### src/rtl/cc_pkg.sv
// -----------------------------------------------------------------------------
// cc_pkg
// Shared definitions for the cache-controller miss path: AXI burst constants
// for a 64-byte line fetched as 8 x 8-byte beats, the address field positions
// of the line, and the miss-request scheduler state encoding.
// -----------------------------------------------------------------------------
package cc_pkg;

    // AXI AR constants for one line refill
    localparam logic [3:0] CC_AXI_LEN_LINE   = 4'd7;   // 8 beats
    localparam logic [2:0] CC_AXI_SIZE_8B    = 3'd3;   // 8 bytes per beat
    localparam logic [1:0] CC_AXI_BURST_WRAP = 2'b10;  // critical word first

    // Address field positions
    localparam int CC_OFFSET_MSB = 5;
    localparam int CC_OFFSET_LSB = 3;
    localparam int CC_INDEX_MSB  = 14;
    localparam int CC_INDEX_LSB  = 6;
    localparam int CC_TAG_MSB    = 31;
    localparam int CC_TAG_LSB    = 15;

    typedef enum logic {
        IDLE  = 1'b0,
        ISSUE = 1'b1
    } cc_mreq_state_e;

    // Beat-aligned start address of a wrap burst: the word holding the
    // missing byte is fetched first.
    function automatic logic [31:0] cc_beat_addr(input logic [31:0] addr);
        return {addr[31:CC_OFFSET_LSB], 3'b000};
    endfunction

endpackage

### src/rtl/cc_outstanding_ctr.sv
// -----------------------------------------------------------------------------
// cc_outstanding_ctr
// Saturating up/down counter of AXI read bursts in flight.
// Ports:
//   clk, rst_n     clock, asynchronous active-low reset
//   inc            one burst issued (AR handshake)
//   dec            one burst completed (rlast beat)
//   count          current number of outstanding bursts
//   at_max         count has reached MAX_OUTSTANDING
// -----------------------------------------------------------------------------
module cc_outstanding_ctr
    import cc_pkg::*;
#(
    parameter int MAX_OUTSTANDING = 2,
    parameter int CNT_W           = 3
) (
    input  logic             clk,
    input  logic             rst_n,
    input  logic             inc,
    input  logic             dec,
    output logic [CNT_W-1:0] count,
    output logic             at_max
);

    localparam logic [CNT_W-1:0] MAX_C = CNT_W'(MAX_OUTSTANDING);

    logic [CNT_W-1:0] count_q;
    logic [CNT_W-1:0] count_d;

    // Simultaneous inc and dec cancel; both directions saturate.
    always_comb begin
        count_d = count_q;
        if (inc && !dec && (count_q != MAX_C)) begin
            count_d = count_q + CNT_W'(1);
        end else if (dec && !inc && (count_q != '0)) begin
            count_d = count_q - CNT_W'(1);
        end
    end

    always_ff @(posedge clk or negedge rst_n) begin
        if (!rst_n) begin
            count_q <= '0;
        end else begin
            // rready is held low at zero, so a completion here is a protocol bug
            assert (!(dec && (count_q == '0)));
            count_q <= count_d;
        end
    end

    assign count  = count_q;
    assign at_max = (count_q >= MAX_C);

endmodule

### src/rtl/cc_miss_req_scheduler.sv
// -----------------------------------------------------------------------------
// cc_miss_req_scheduler
// Turns each accepted line miss into one 8-beat critical-word-first WRAP burst
// on the AXI AR channel and pushes the full miss address into the miss-address
// FIFO at the AR handshake, so FIFO order matches R-data order. Tracks bursts
// in flight, drives R readiness and throttles misses at the outstanding limit
// or when the FIFO is full.
//
// Optional build macro CC_MISS_MERGE_EN: a miss to the line of the most
// recently issued, still outstanding burst is acknowledged without a new
// burst (no AR, no FIFO push, no count change).
//
// Ports:
//   clk, rst_n                 clock, asynchronous active-low reset
//   miss_valid_i/addr_i/ready_o miss request handshake from tag compare
//   mem_ar*                    AXI read-address channel (ARID fixed at 0)
//   mem_rvalid_i/rlast_i/rready_o  AXI read-data handshake and burst end
//   miss_addr_fifo_*           miss-address FIFO full flag and push port
//   busy_o                     bursts outstanding or AR pending
// -----------------------------------------------------------------------------
module cc_miss_req_scheduler
    import cc_pkg::*;
#(
    parameter int MAX_OUTSTANDING = 2,
    parameter int CNT_W           = 3
) (
    input  logic        clk,
    input  logic        rst_n,
    input  logic        miss_valid_i,
    input  logic [31:0] miss_addr_i,
    output logic        miss_ready_o,
    output logic        mem_arvalid_o,
    input  logic        mem_arready_i,
    output logic [31:0] mem_araddr_o,
    output logic [3:0]  mem_arlen_o,
    output logic [2:0]  mem_arsize_o,
    output logic [1:0]  mem_arburst_o,
    input  logic        mem_rvalid_i,
    input  logic        mem_rlast_i,
    output logic        mem_rready_o,
    input  logic        miss_addr_fifo_full_i,
    output logic        miss_addr_fifo_wren_o,
    output logic [31:0] miss_addr_fifo_wdata_o,
    output logic        busy_o
);

    cc_mreq_state_e   state_q, state_d;
    logic [31:0]      addr_q, addr_d;
    logic [CNT_W-1:0] out_cnt;
    logic             at_max;
    logic             ar_hs;
    logic             burst_done;
    logic             issue_ready;
    logic             merge_hit;
    logic             issue_accept;

    cc_outstanding_ctr #(
        .MAX_OUTSTANDING (MAX_OUTSTANDING),
        .CNT_W           (CNT_W)
    ) u_ctr (
        .clk    (clk),
        .rst_n  (rst_n),
        .inc    (ar_hs),
        .dec    (burst_done),
        .count  (out_cnt),
        .at_max (at_max)
    );

    assign ar_hs        = mem_arvalid_o & mem_arready_i;
    assign mem_rready_o = (out_cnt != '0);
    assign burst_done   = mem_rvalid_i & mem_rready_o & mem_rlast_i;

`ifdef CC_MISS_MERGE_EN
    logic [31:CC_INDEX_LSB] last_line_q, last_line_d;
    logic                   last_line_vld_q, last_line_vld_d;

    assign merge_hit = (state_q == IDLE) && (out_cnt != '0) && last_line_vld_q &&
                       (miss_addr_i[31:CC_INDEX_LSB] == last_line_q);

    // Remember the line of the newest burst; forget it once nothing is in
    // flight, since no pending fill can then satisfy a merged miss.
    always_comb begin
        last_line_d     = last_line_q;
        last_line_vld_d = last_line_vld_q;
        if (ar_hs) begin
            last_line_d     = addr_q[31:CC_INDEX_LSB];
            last_line_vld_d = 1'b1;
        end else if (out_cnt == '0) begin
            last_line_vld_d = 1'b0;
        end
    end

    always_ff @(posedge clk or negedge rst_n) begin
        if (!rst_n) begin
            last_line_q     <= '0;
            last_line_vld_q <= 1'b0;
        end else begin
            last_line_q     <= last_line_d;
            last_line_vld_q <= last_line_vld_d;
        end
    end
`else
    assign merge_hit = 1'b0;
`endif

    // Gated with rst_n so no miss is ever acknowledged while in reset.
    assign issue_ready  = rst_n && (state_q == IDLE) && !at_max && !miss_addr_fifo_full_i;
    assign miss_ready_o = issue_ready | (rst_n & merge_hit);
    assign issue_accept = miss_valid_i & issue_ready & !merge_hit;

    always_comb begin
        state_d                = state_q;
        addr_d                 = addr_q;
        mem_arvalid_o          = 1'b0;
        miss_addr_fifo_wren_o  = 1'b0;
        unique case (state_q)
            IDLE: begin
                if (issue_accept) begin
                    addr_d  = miss_addr_i;
                    state_d = ISSUE;
                end
            end
            ISSUE: begin
                mem_arvalid_o = 1'b1;
                if (mem_arready_i) begin
                    miss_addr_fifo_wren_o = 1'b1;
                    state_d               = IDLE;
                end
            end
            default: state_d = IDLE;
        endcase
    end

    always_ff @(posedge clk or negedge rst_n) begin
        if (!rst_n) begin
            state_q <= IDLE;
            addr_q  <= '0;
        end else begin
            state_q <= state_d;
            addr_q  <= addr_d;
        end
    end

    assign mem_araddr_o           = cc_beat_addr(addr_q);
    assign mem_arlen_o            = CC_AXI_LEN_LINE;
    assign mem_arsize_o           = CC_AXI_SIZE_8B;
    assign mem_arburst_o          = CC_AXI_BURST_WRAP;
    assign miss_addr_fifo_wdata_o = addr_q;
    assign busy_o                 = (out_cnt != '0) || (state_q == ISSUE);

endmodule

### config.mk
export PLATFORM = ihp-sg13g2
export DESIGN_NAME = cc_miss_req_scheduler
export DESIGN_NICKNAME = d
export VERILOG_FILES = /design/src/rtl/cc_pkg.sv /design/src/rtl/cc_outstanding_ctr.sv /design/src/rtl/cc_miss_req_scheduler.sv
export SDC_FILE = /design/constraint.sdc
export NUM_CORES = 1
export LEC_CHECK = 0
export CORE_MARGIN = 20
export CORE_UTILIZATION = 30
export CTS_CLUSTER_DIAMETER = 200
export CTS_CLUSTER_SIZE = 6
export DETAILED_ROUTE_END_ITERATION = 8
export DONT_BUFFER_PORTS = 1
export HOLD_SLACK_MARGIN = 0.12
export PLACE_DENSITY = 0.48
export REMOVE_ABC_BUFFERS = 1
export SLEW_MARGIN = 10
export SYNTH_ARGS = -nofsm -noshare
export SYNTH_HDL_FRONTEND = slang
export SYNTH_SLANG_ARGS = --single-unit
### constraint.sdc
create_clock -name clk -period 2.35 [get_ports clk]
set_clock_uncertainty 0.2 [all_clocks]
set_input_delay 0.1175 -clock clk [delete_from_list [all_inputs] [get_ports clk]]
set_output_delay 0.1175 -clock clk [all_outputs]
set_load 0.1 [all_outputs]
==> results of run 1 <==
[critical path: cells and delay by family, from the launching register on]
| family | cells | cell delay, ns |
|---|---|---|
| buffers and inverters | 3 | 1.18 |
| AO/OA/AOI/OAI | 2 | 0.11 |
| AND/OR/NAND/NOR | 1 | 0.25 |
| flip-flops | 1 | 0.20 |
[power breakdown]
part           switching [W]  internal (W)  total, W
clock network       0.000145      0.000145  0.000290
logic                0.00197      0.000287   0.00226
registers           0.000184       0.00121   0.00139
[sequential cells by signal, summed over array words and instances (netlist names)]
register / cells
state_q: 1
u_ctr.count: 3
miss_addr_fifo_wdata_o: 32
[what timing repair did]
action                                  CTS  global route
hold endpoints to repair                 72             0
endpoints found under the setup margin    0             0
hold buffers                             41             0
[layout by cell type, fill, tap and decap left out, drive strengths merged]
cell type	instances
buf	51
a21oi	2
or2	1
inv	7
and4	1
o21ai	4
or4	1
nor3	2
nand2b	1
nor4	1
a22oi	2
nand3	1
xor2	1
nand2	3
mux2	32
dfrbpq	36
or3	2
and2	2
nor2b	1
tiehi	6
tielo	6
dlygate4sd3	41
[logic make-up after synthesis]
| kind of cell | after synthesis | share of synthesized area, % |
|---|---|---|
| XOR/XNOR | 1 | 0.482 |
| buffers and inverters | 47 | 12.8 |
| multiplexers | 32 | 19.4 |
| other | 2 | 0.482 |
| AND/OR/NAND/NOR | 16 | 5.78 |
| flip-flops | 36 | 58.5 |
| AO/OA/AOI/OAI | 8 | 2.53 |
[per-layer routing]
metal   GRT usage, %  routed length (µm)  vias to the layer above
Metal1             -                   -                      578
Metal2          12.5                3620                      547
Metal3          7.60                3290                        8
Metal4             0                  17                        0
Metal5             0                   0                        -
[final cells by class]
| class | instances | area [µm²] | share of cell area (%) |
|---|---|---|---|
| Sequential cell | 36 | 1760 | 45.8 |
| Timing Repair Buffer | 83 | 976 | 25.4 |
| Inverter | 3 | 16.3 | 0.425 |
| Clock inverter | 4 | 21.8 | 0.566 |
| Tie cell | 12 | 87.1 | 2.26 |
| Clock buffer | 9 | 131 | 3.40 |
| Multi-Input combinational cell | 57 | 851 | 22.1 |
[worst max-delay path by stage]
stage,to,slack [ns]
after global placement,miss_addr_fifo_wdata_o[13],0.82
after detailed placement,miss_addr_fifo_wdata_o[8],0.71
after CTS,u_ctr.count[0],0.29
after global routing,u_ctr.count[0],0.18
after floorplan,miss_addr_fifo_wdata_o[18],-0.24
final,u_ctr.count[0],0.27
[through the flow]
step           hold slack, ns  setup TNS (ns)
2_1_floorplan        -0.00868           -6.46
3_3_place_gp          0.00122               0
3_5_place_dp         -0.00277               0
4_1_cts                 0.121               0
5_1_grt                 0.131               0
6_report                0.117               0
==> flow_summary_export.csv, run 1 <==
group,metric,value,unit
status,status,"completed",
clock_tree,cts.clk_slew.worst_paths,0.04,ns
setup_path,cp-start-kind,"flip-flop",
sta,setup_ws,0.266,ns
yosys,synth_most_common_cell,"buf_1",
floorplan,rows,25,
setup_path,crit_type,"flip-flop to flip-flop",
clock_tree,cts_resized,0,
global_route,antenna_found_initial,0,
floorplan,die_h,140,µm
drt,routed_wl,6.93,mm
setup_path,endpoint_kind,"flip-flop",
yosys,postSynthCellCount,142,
sta,slew_violations,0,
clock_tree,h-tree-depth,3,
clock_tree,cts_buffers,9,
setup_path,cp-startpoint,"state_q",
min_path,holdCritStartpoint,"miss_addr_fifo_wdata_o[25]",
setup_path,slowest_delay,0.40,ns
finish,antennaDiodeCount,0,
drt,via_count,1133,
clock_tree,cts.sinks,36,
setup_path,rrSetupSlack,0.27,ns
sta,finalSetupViolations,0,
placement,place.gp.congestion,0.553,
drt,wl_per_cell,34.0,µm
finish,fin_nets,241,
drt,firstDrtPassIters,4,
finish,area_delta_synth_final,27.6,%
floorplan,coreArea,9430,µm²
yosys,synth_warnings,1,
global_route,overflow,0,
yosys,syn_area_per_cell,21.2,µm²
setup_path,ff2ff_path_depth,6,
setup_path,worst_ep_required_time,2.24,ns
setup_path,path_cells,"buf_1 -> and4_1 -> dlygate4sd3_1 -> o21ai_1 -> dlygate4sd3_1 -> o21ai_1",
drt,antenna_left,0,
yosys,synth_largest_area_cell,"dfrbpq_1",
drt,drc,0,
finish,fin_cells,204,
clock_tree,clock_path_buffers,2,
flow_run,cap_violations,0,
min_path,holdPathEnd,"miss_addr_fifo_wdata_o[25]",
setup_path,worst_r2r_endpoint,"u_ctr.count[0]",
yosys,ys_seq_area_share,58.5,%
setup_path,worstPathArrival,1.98,ns
drt,via_per_inst,5.55,
sta,drv_fanout,0,
floorplan,tap_cells,0,
power,ir_drop,4910,µV
yosys,ys_ff_latch,36,
placement,hpwl,4.92,mm
finish,fin_util,40.8,%
yosys,synth_area,3010,µm²
sta,layout_min_cycle_time,2.08,ns
finish,drive_above_1_share,7.35,%
global_route,grt_max_degree,37,
yosys,ys_types,24,
clock_tree,post_cts.repair.setup_buffers,0,
placement,place_area,2990,µm²
floorplan,pin_count,117,
setup_path,critical_path.max_fanout,6,
floorplan,start_util,31.9,%
yosys,synth_flop_cell,"dfrbpq_1",
placement,pre_cts_ws,0.711,ns
sta,rsz0062_at_grt,"false",
global_route,grt_pass1_vias,1238,
setup_path,critical-path-slowest-cell,"buf_1",
yosys,ys_top_cells_by_count,"buf_1, dfrbpq_1, mux2_1",
power,power.total,0.00394,W
sta,fin_crit_sh,88.7,%
setup_path,r2r-start,"state_q",
power,p_leak,378,nW
sta,fmax,0.480,GHz
yosys,synthTopCellsByArea,"dfrbpq_1, mux2_1, buf_1",
finish,stdcell_area,3850,µm²
drt,drt-initial-drc-count,62,
placement,dpl.cell_count,145,
global_route,grt_pass1_wl,9.80,mm
clock_tree,tritoncts,"built",
min_path,hold_class,"flip-flop to flip-flop",
sta,max_slew_margin,66.5,%
clock_tree,clk_latency,0.23,ns
yosys,netlist.area_leader.share,58.5,%
floorplan,dieArea,19700,µm²
global_route,grtUsageTotal,4.86,%
power,pwr_density_cell,1020,nW/µm²
clock_tree,cts-root-buf,"buf_4",
min_path,min_path_cells,1,
floorplan,die-width,140,µm
sta,worstMarginPinSlew,0.839,ns
finish,fillers,569,
placement,port_buffers,0,
sta,hold_viol,0,
(Power assumes the default switching activity.)
==> run 2: changes to the inputs <==
Clock period 2.35 ns to 2.5 ns, I/O delays scaled along.
==> flow_summary_export.csv, run 2 (synthesis gave the netlist of run 1 again) <==
group,metric,value,unit
setup_path,crit_type,"flip-flop to flip-flop",
sta,max_slew_margin,66.6,%
floorplan,coreArea,9430,µm²
min_path,holdCritStartpoint,"miss_addr_fifo_wdata_o[6]",
sta,timing.setup.tns,0,ns
status,status,"completed",
clock_tree,cts_buffers,9,
finish,antennaDiodeCount,0,
clock_tree,h-tree-depth,3,
drt,via_count,1130,
sta,slew_violations,0,
setup_path,r2r-start,"state_q",
finish,multiInputGateArea,851,µm²
power,pwr_density_cell,954,nW/µm²
finish,fin_nets,245,
clock_tree,cts.clk_slew.worst_paths,0.04,ns
floorplan,dieArea,19700,µm²
setup_path,critical_path.max_fanout,6,
drt,wl_metal4,102,µm
drt,via_per_inst,5.43,
flow_run,cap_violations,0,
power,power.total,0.00376,W
placement,hpwl,4.73,mm
clock_tree,clk_latency,0.22,ns
global_route,antenna_found_initial,0,
power,ir_drop,6340,µV
sta,setup_ws,0.226,ns
global_route,overflow,0,
drt,wl_per_cell,33.0,µm
finish,drive_above_1_share,14.9,%
setup_path,worstPathArrival,2.18,ns
floorplan,start_util,31.9,%
setup_path,cp-start-kind,"flip-flop",
finish,regArea,1760,µm²
min_path,hold_class,"flip-flop to flip-flop",
drt,wl_metal2,3.60,mm
setup_path,cpMostUsedCell,"dlygate4sd3_1",
drt,antenna_left,0,
placement,port_buffers,0,
clock_tree,clock_path_buffers,2,
drt,drt-initial-drc-count,38,
sta,rsz0062_at_grt,"false",
global_route,grt_pass1_wl,9.63,mm
floorplan,die-width,140,µm
drt,firstDrtPassIters,4,
setup_path,endpoint_kind,"flip-flop",
finish,mostFrequentLayoutCells,"dlygate4sd3_1, dfrbpq_1, mux2_1, buf_1, buf_2",
floorplan,die_h,140,µm
clock_tree,tritoncts,"built",
sta,layout_min_cycle_time,2.27,ns
sta,hold_viol,0,
power,p_leak,376,nW
finish,fin_cells,208,
floorplan,tap_cells,0,
placement,dpl.cell_count,144,
global_route,grtUsageTotal,4.70,%
placement,pre_cts_ws,0.894,ns
drt,top_layer_used,"Metal4",
setup_path,critical-path-slowest-cell,"dlygate4sd3_1",
finish,largest_reg_flops,32,
sta,fin_crit_sh,91.0,%
global_route,grt_max_degree,37,
finish,fillers,553,
floorplan,rows,25,
sta,drv_fanout,0,
placement,place.gp.congestion,0.558,
clock_tree,cts.sinks,36,
setup_path,worst_ep_required_time,2.40,ns
clock_tree,cts-root-buf,"buf_4",
sta,finalSetupViolations,0,
global_route,grt_pass1_vias,1217,
setup_path,slowest_delay,0.39,ns
sta,worstMarginPinSlew,0.837,ns
drt,routed_wl,6.86,mm
setup_path,cp-startpoint,"state_q",
finish,final_common_cell,"dlygate4sd3_1",
finish,fin_util,41.8,%
drt,wl_metal3,3.16,mm
sta,fmax,0.440,GHz
finish,area_delta_synth_final,30.8,%
floorplan,pin_count,117,
setup_path,path_cells,"buf_2 -> and4_1 -> dlygate4sd3_1 -> o21ai_1 -> dlygate4sd3_1 -> o21ai_1 -> dlygate4sd3_1",
drt,drc,0,
## run 2: worst paths after layout
path | end | slack, ns | depth (start not counted)
min in group asynchronous | miss_addr_fifo_wdata_o[2] | 0.32 | 2
hold / removal | miss_addr_fifo_wdata_o[6] | 0.12 | 1
setup reg to reg | u_ctr.count[0] | 0.23 | 7
hold reg to reg | miss_addr_fifo_wdata_o[6] | 0.12 | 1
max in group asynchronous | miss_addr_fifo_wdata_o[15] | 1.22 | 4
setup / recovery | u_ctr.count[0] | 0.23 | 7
## run 2: critical path: cells and delay by family (launching register included)
kind,cells,cell delay (ns)
AO/OA/AOI/OAI,2,0.12
buffers and inverters,4,1.42
flip-flops,1,0.20
AND/OR/NAND/NOR,1,0.21
## run 2: layout make-up
| cell class | instances | area share (%) |
|---|---|---|
| sequential | 36 | 44.8 |
| multi-input combinational | 57 | 21.6 |
| clock inverter | 4 | 0.552 |
| tie | 12 | 2.21 |
| inverter | 3 | 0.414 |
| timing repair buffer | 87 | 27.2 |
| clock buffer | 9 | 3.31 |
## run 2: report_power, final
part | internal [W] | switching [W]
Clock | 0.000137 | 0.000131
Sequential | 0.00113 | 0.000155
Combinational | 0.000330 | 0.00187
Total | 0.00160 | 0.00216
## run 2: timing repair
action                                  CTS  global route
gates resized for setup                   0             1
hold buffers                             45             0
endpoints found under the setup margin    0             1
setup buffers                             0             0
hold endpoints to repair                 72             0
## run 2: metrics by stage
step	hold slack [ns]	instance area [µm²]
after global placement	0.00276	3010
after floorplan	-0.00118	2720
after detailed placement	0.0143	3010
after CTS	0.124	3900
final	0.119	3940
after global routing	0.135	3940
## run 2: metal layers
metal | global-route usage [%] | vias to the layer above
Metal4 | 0.0477 | 0
Metal3 | 7.56 | 23
Metal2 | 11.7 | 517
Metal5 | 0 | -
Metal1 | - | 590
==> run 3: changes to the inputs <==
==> constraint.sdc (replaced) <==
create_clock -name clk -period 2.5 [get_ports clk]
set_clock_uncertainty 0.2 [all_clocks]
set_input_delay 0.625 -clock clk [delete_from_list [all_inputs] [get_ports clk]]
set_output_delay 0.625 -clock clk [all_outputs]
set_load 0.1 [all_outputs]
==> flow_summary_export.csv, run 3 (synthesis gave the netlist of run 1 again) <==
group,metric,value,unit
floorplan,dieArea,19700,µm²
global_route,antenna_found_initial,0,
placement,hpwl,4.66,mm
finish,fin_nets,194,
power,p_leak,408,nW
sta,worstMarginPinSlew,0.478,ns
floorplan,pin_count,117,
global_route,overflow,0,
power,ir_drop,6640,µV
drt,antenna_left,0,
placement,place.gp.congestion,0.556,
setup_path,crit_type,"primary input to output pin",
setup_path,worst_ep_required_time,1.67,ns
drt,via_per_inst,5.99,
global_route,grt_max_degree,38,
min_path,hold_class,"flip-flop to flip-flop",
finish,regArea,1760,µm²
finish,antennaDiodeCount,0,
global_route,grt_pass1_wl,8.25,mm
power,power.total,0.00367,W
setup_path,worstPathArrival,1.22,ns
finish,mostFrequentLayoutCells,"dfrbpq_1, mux2_1, buf_2, buf_4",
min_path,min_path_cells,1,
floorplan,die_h,140,µm
drt,routed_wl,5.81,mm
drt,via_count,941,
drt,drt-initial-drc-count,20,
clock_tree,cts.sinks,36,
finish,fillers,600,
global_route,grtUsageTotal,4.16,%
finish,fin_cells,157,
clock_tree,h-tree-depth,3,
sta,fin_crit_sh,81.9,%
drt,wl_per_cell,37.0,µm
clock_tree,cts_resized,0,
sta,finalSetupViolations,0,
clock_tree,cts.clk_slew.worst_paths,0.04,ns
finish,area_delta_synth_final,5.66,%
drt,drc,0,
clock_tree,clk_latency,0.22,ns
floorplan,die-width,140,µm
power,pwr_density_cell,1150,nW/µm²
sta,fmax,0.488,GHz
sta,max_slew_margin,80.9,%
clock_tree,cts_buffers,9,
clock_tree,tritoncts,"built",
flow_run,cap_violations,0,
sta,hold_viol,0,
clock_tree,post_cts.repair.setup_buffers,0,
setup_path,ff2ff_path_depth,4,
setup_path,critical_path.max_fanout,2,
floorplan,coreArea,9430,µm²
sta,layout_min_cycle_time,2.05,ns
floorplan,rows,25,
sta,slew_violations,0,
finish,multiInputGateArea,851,µm²
sta,timing.setup.tns,0,ns
sta,worst_hold_slack,0.121,ns
sta,drv_fanout,0,
clock_tree,clock_path_buffers,2,
clock_tree,cts-root-buf,"buf_4",
sta,rsz0062_at_grt,"false",
global_route,grt_pass1_vias,1031,
setup_path,cp-start-kind,"primary input",
floorplan,tap_cells,0,
status,status,"completed",
drt,firstDrtPassIters,4,
finish,largest_reg_flops,32,
placement,port_buffers,0,
setup_path,endpoint_kind,"output pin",
clock_tree,postCtsHoldBufs,0,
floorplan,start_util,31.9,%
finish,final_common_cell,"dfrbpq_1",
placement,dpl.cell_count,144,
finish,drive_above_1_share,27.4,%
run 3: cell count changes in the layout (fill, tap and decap cells not counted):
cell | before | now
dlygate4sd3_1 | 45 | 0
buf_2 | 17 | 29
buf_1 | 25 | 7
run 3: power breakdown:
part	internal, W	switching, W
Clock	0.000137	0.000132
Combinational	0.000266	0.00185
Sequential	0.00113	0.000152
Total	0.00154	0.00213
run 3: critical path, cell delays in order:
cell and delay [ns]:
nand2b_1 0.08, nor4_2 0.13, buf_1 0.38
run 3: path summary, 6_finish.rpt:
path / endpoint / slack, ns / startpoint
min in group asynchronous: miss_addr_fifo_wdata_o[26] / 0.30 / rst_n
hold reg to reg: miss_addr_fifo_wdata_o[6] / 0.12 / miss_addr_fifo_wdata_o[6]
max in group asynchronous: state_q / 1.76 / rst_n
hold / removal: miss_addr_fifo_wdata_o[6] / 0.12 / miss_addr_fifo_wdata_o[6]
setup reg to reg: u_ctr.count[2] / 0.94 / state_q
setup / recovery: miss_ready_o / 0.45 / miss_addr_fifo_full_i
run 3: layout make-up:
| cell class | count | area share (%) |
|---|---|---|
| Sequential cell | 36 | 55.4 |
| Multi-Input combinational cell | 57 | 26.7 |
| Timing Repair Buffer | 36 | 9.86 |
| Clock buffer | 9 | 4.10 |
| Tie cell | 12 | 2.74 |
| Clock inverter | 4 | 0.684 |
| Inverter | 3 | 0.513 |
run 3: routing by layer:
| metal | track usage [%] | up-vias | wire [µm] |
|---|---|---|---|
| Metal3 | 7.06 | 4 | 2860 |
| Metal1 | - | 484 | - |
| Metal2 | 9.91 | 453 | 2940 |
| Metal4 | 0.0239 | 0 | 13 |
| Metal5 | 0 | - | 0 |
run 3: per-stage QoR:
stage	utilization, %	instance area (µm²)	setup slack (ns)
final	33.8	3180	0.453
after global routing	33.8	3180	0.379
after CTS	33.8	3180	0.425
after detailed placement	32.1	3030	0.427
after global placement	32.1	3030	0.459
after floorplan	-	2720	-0.242
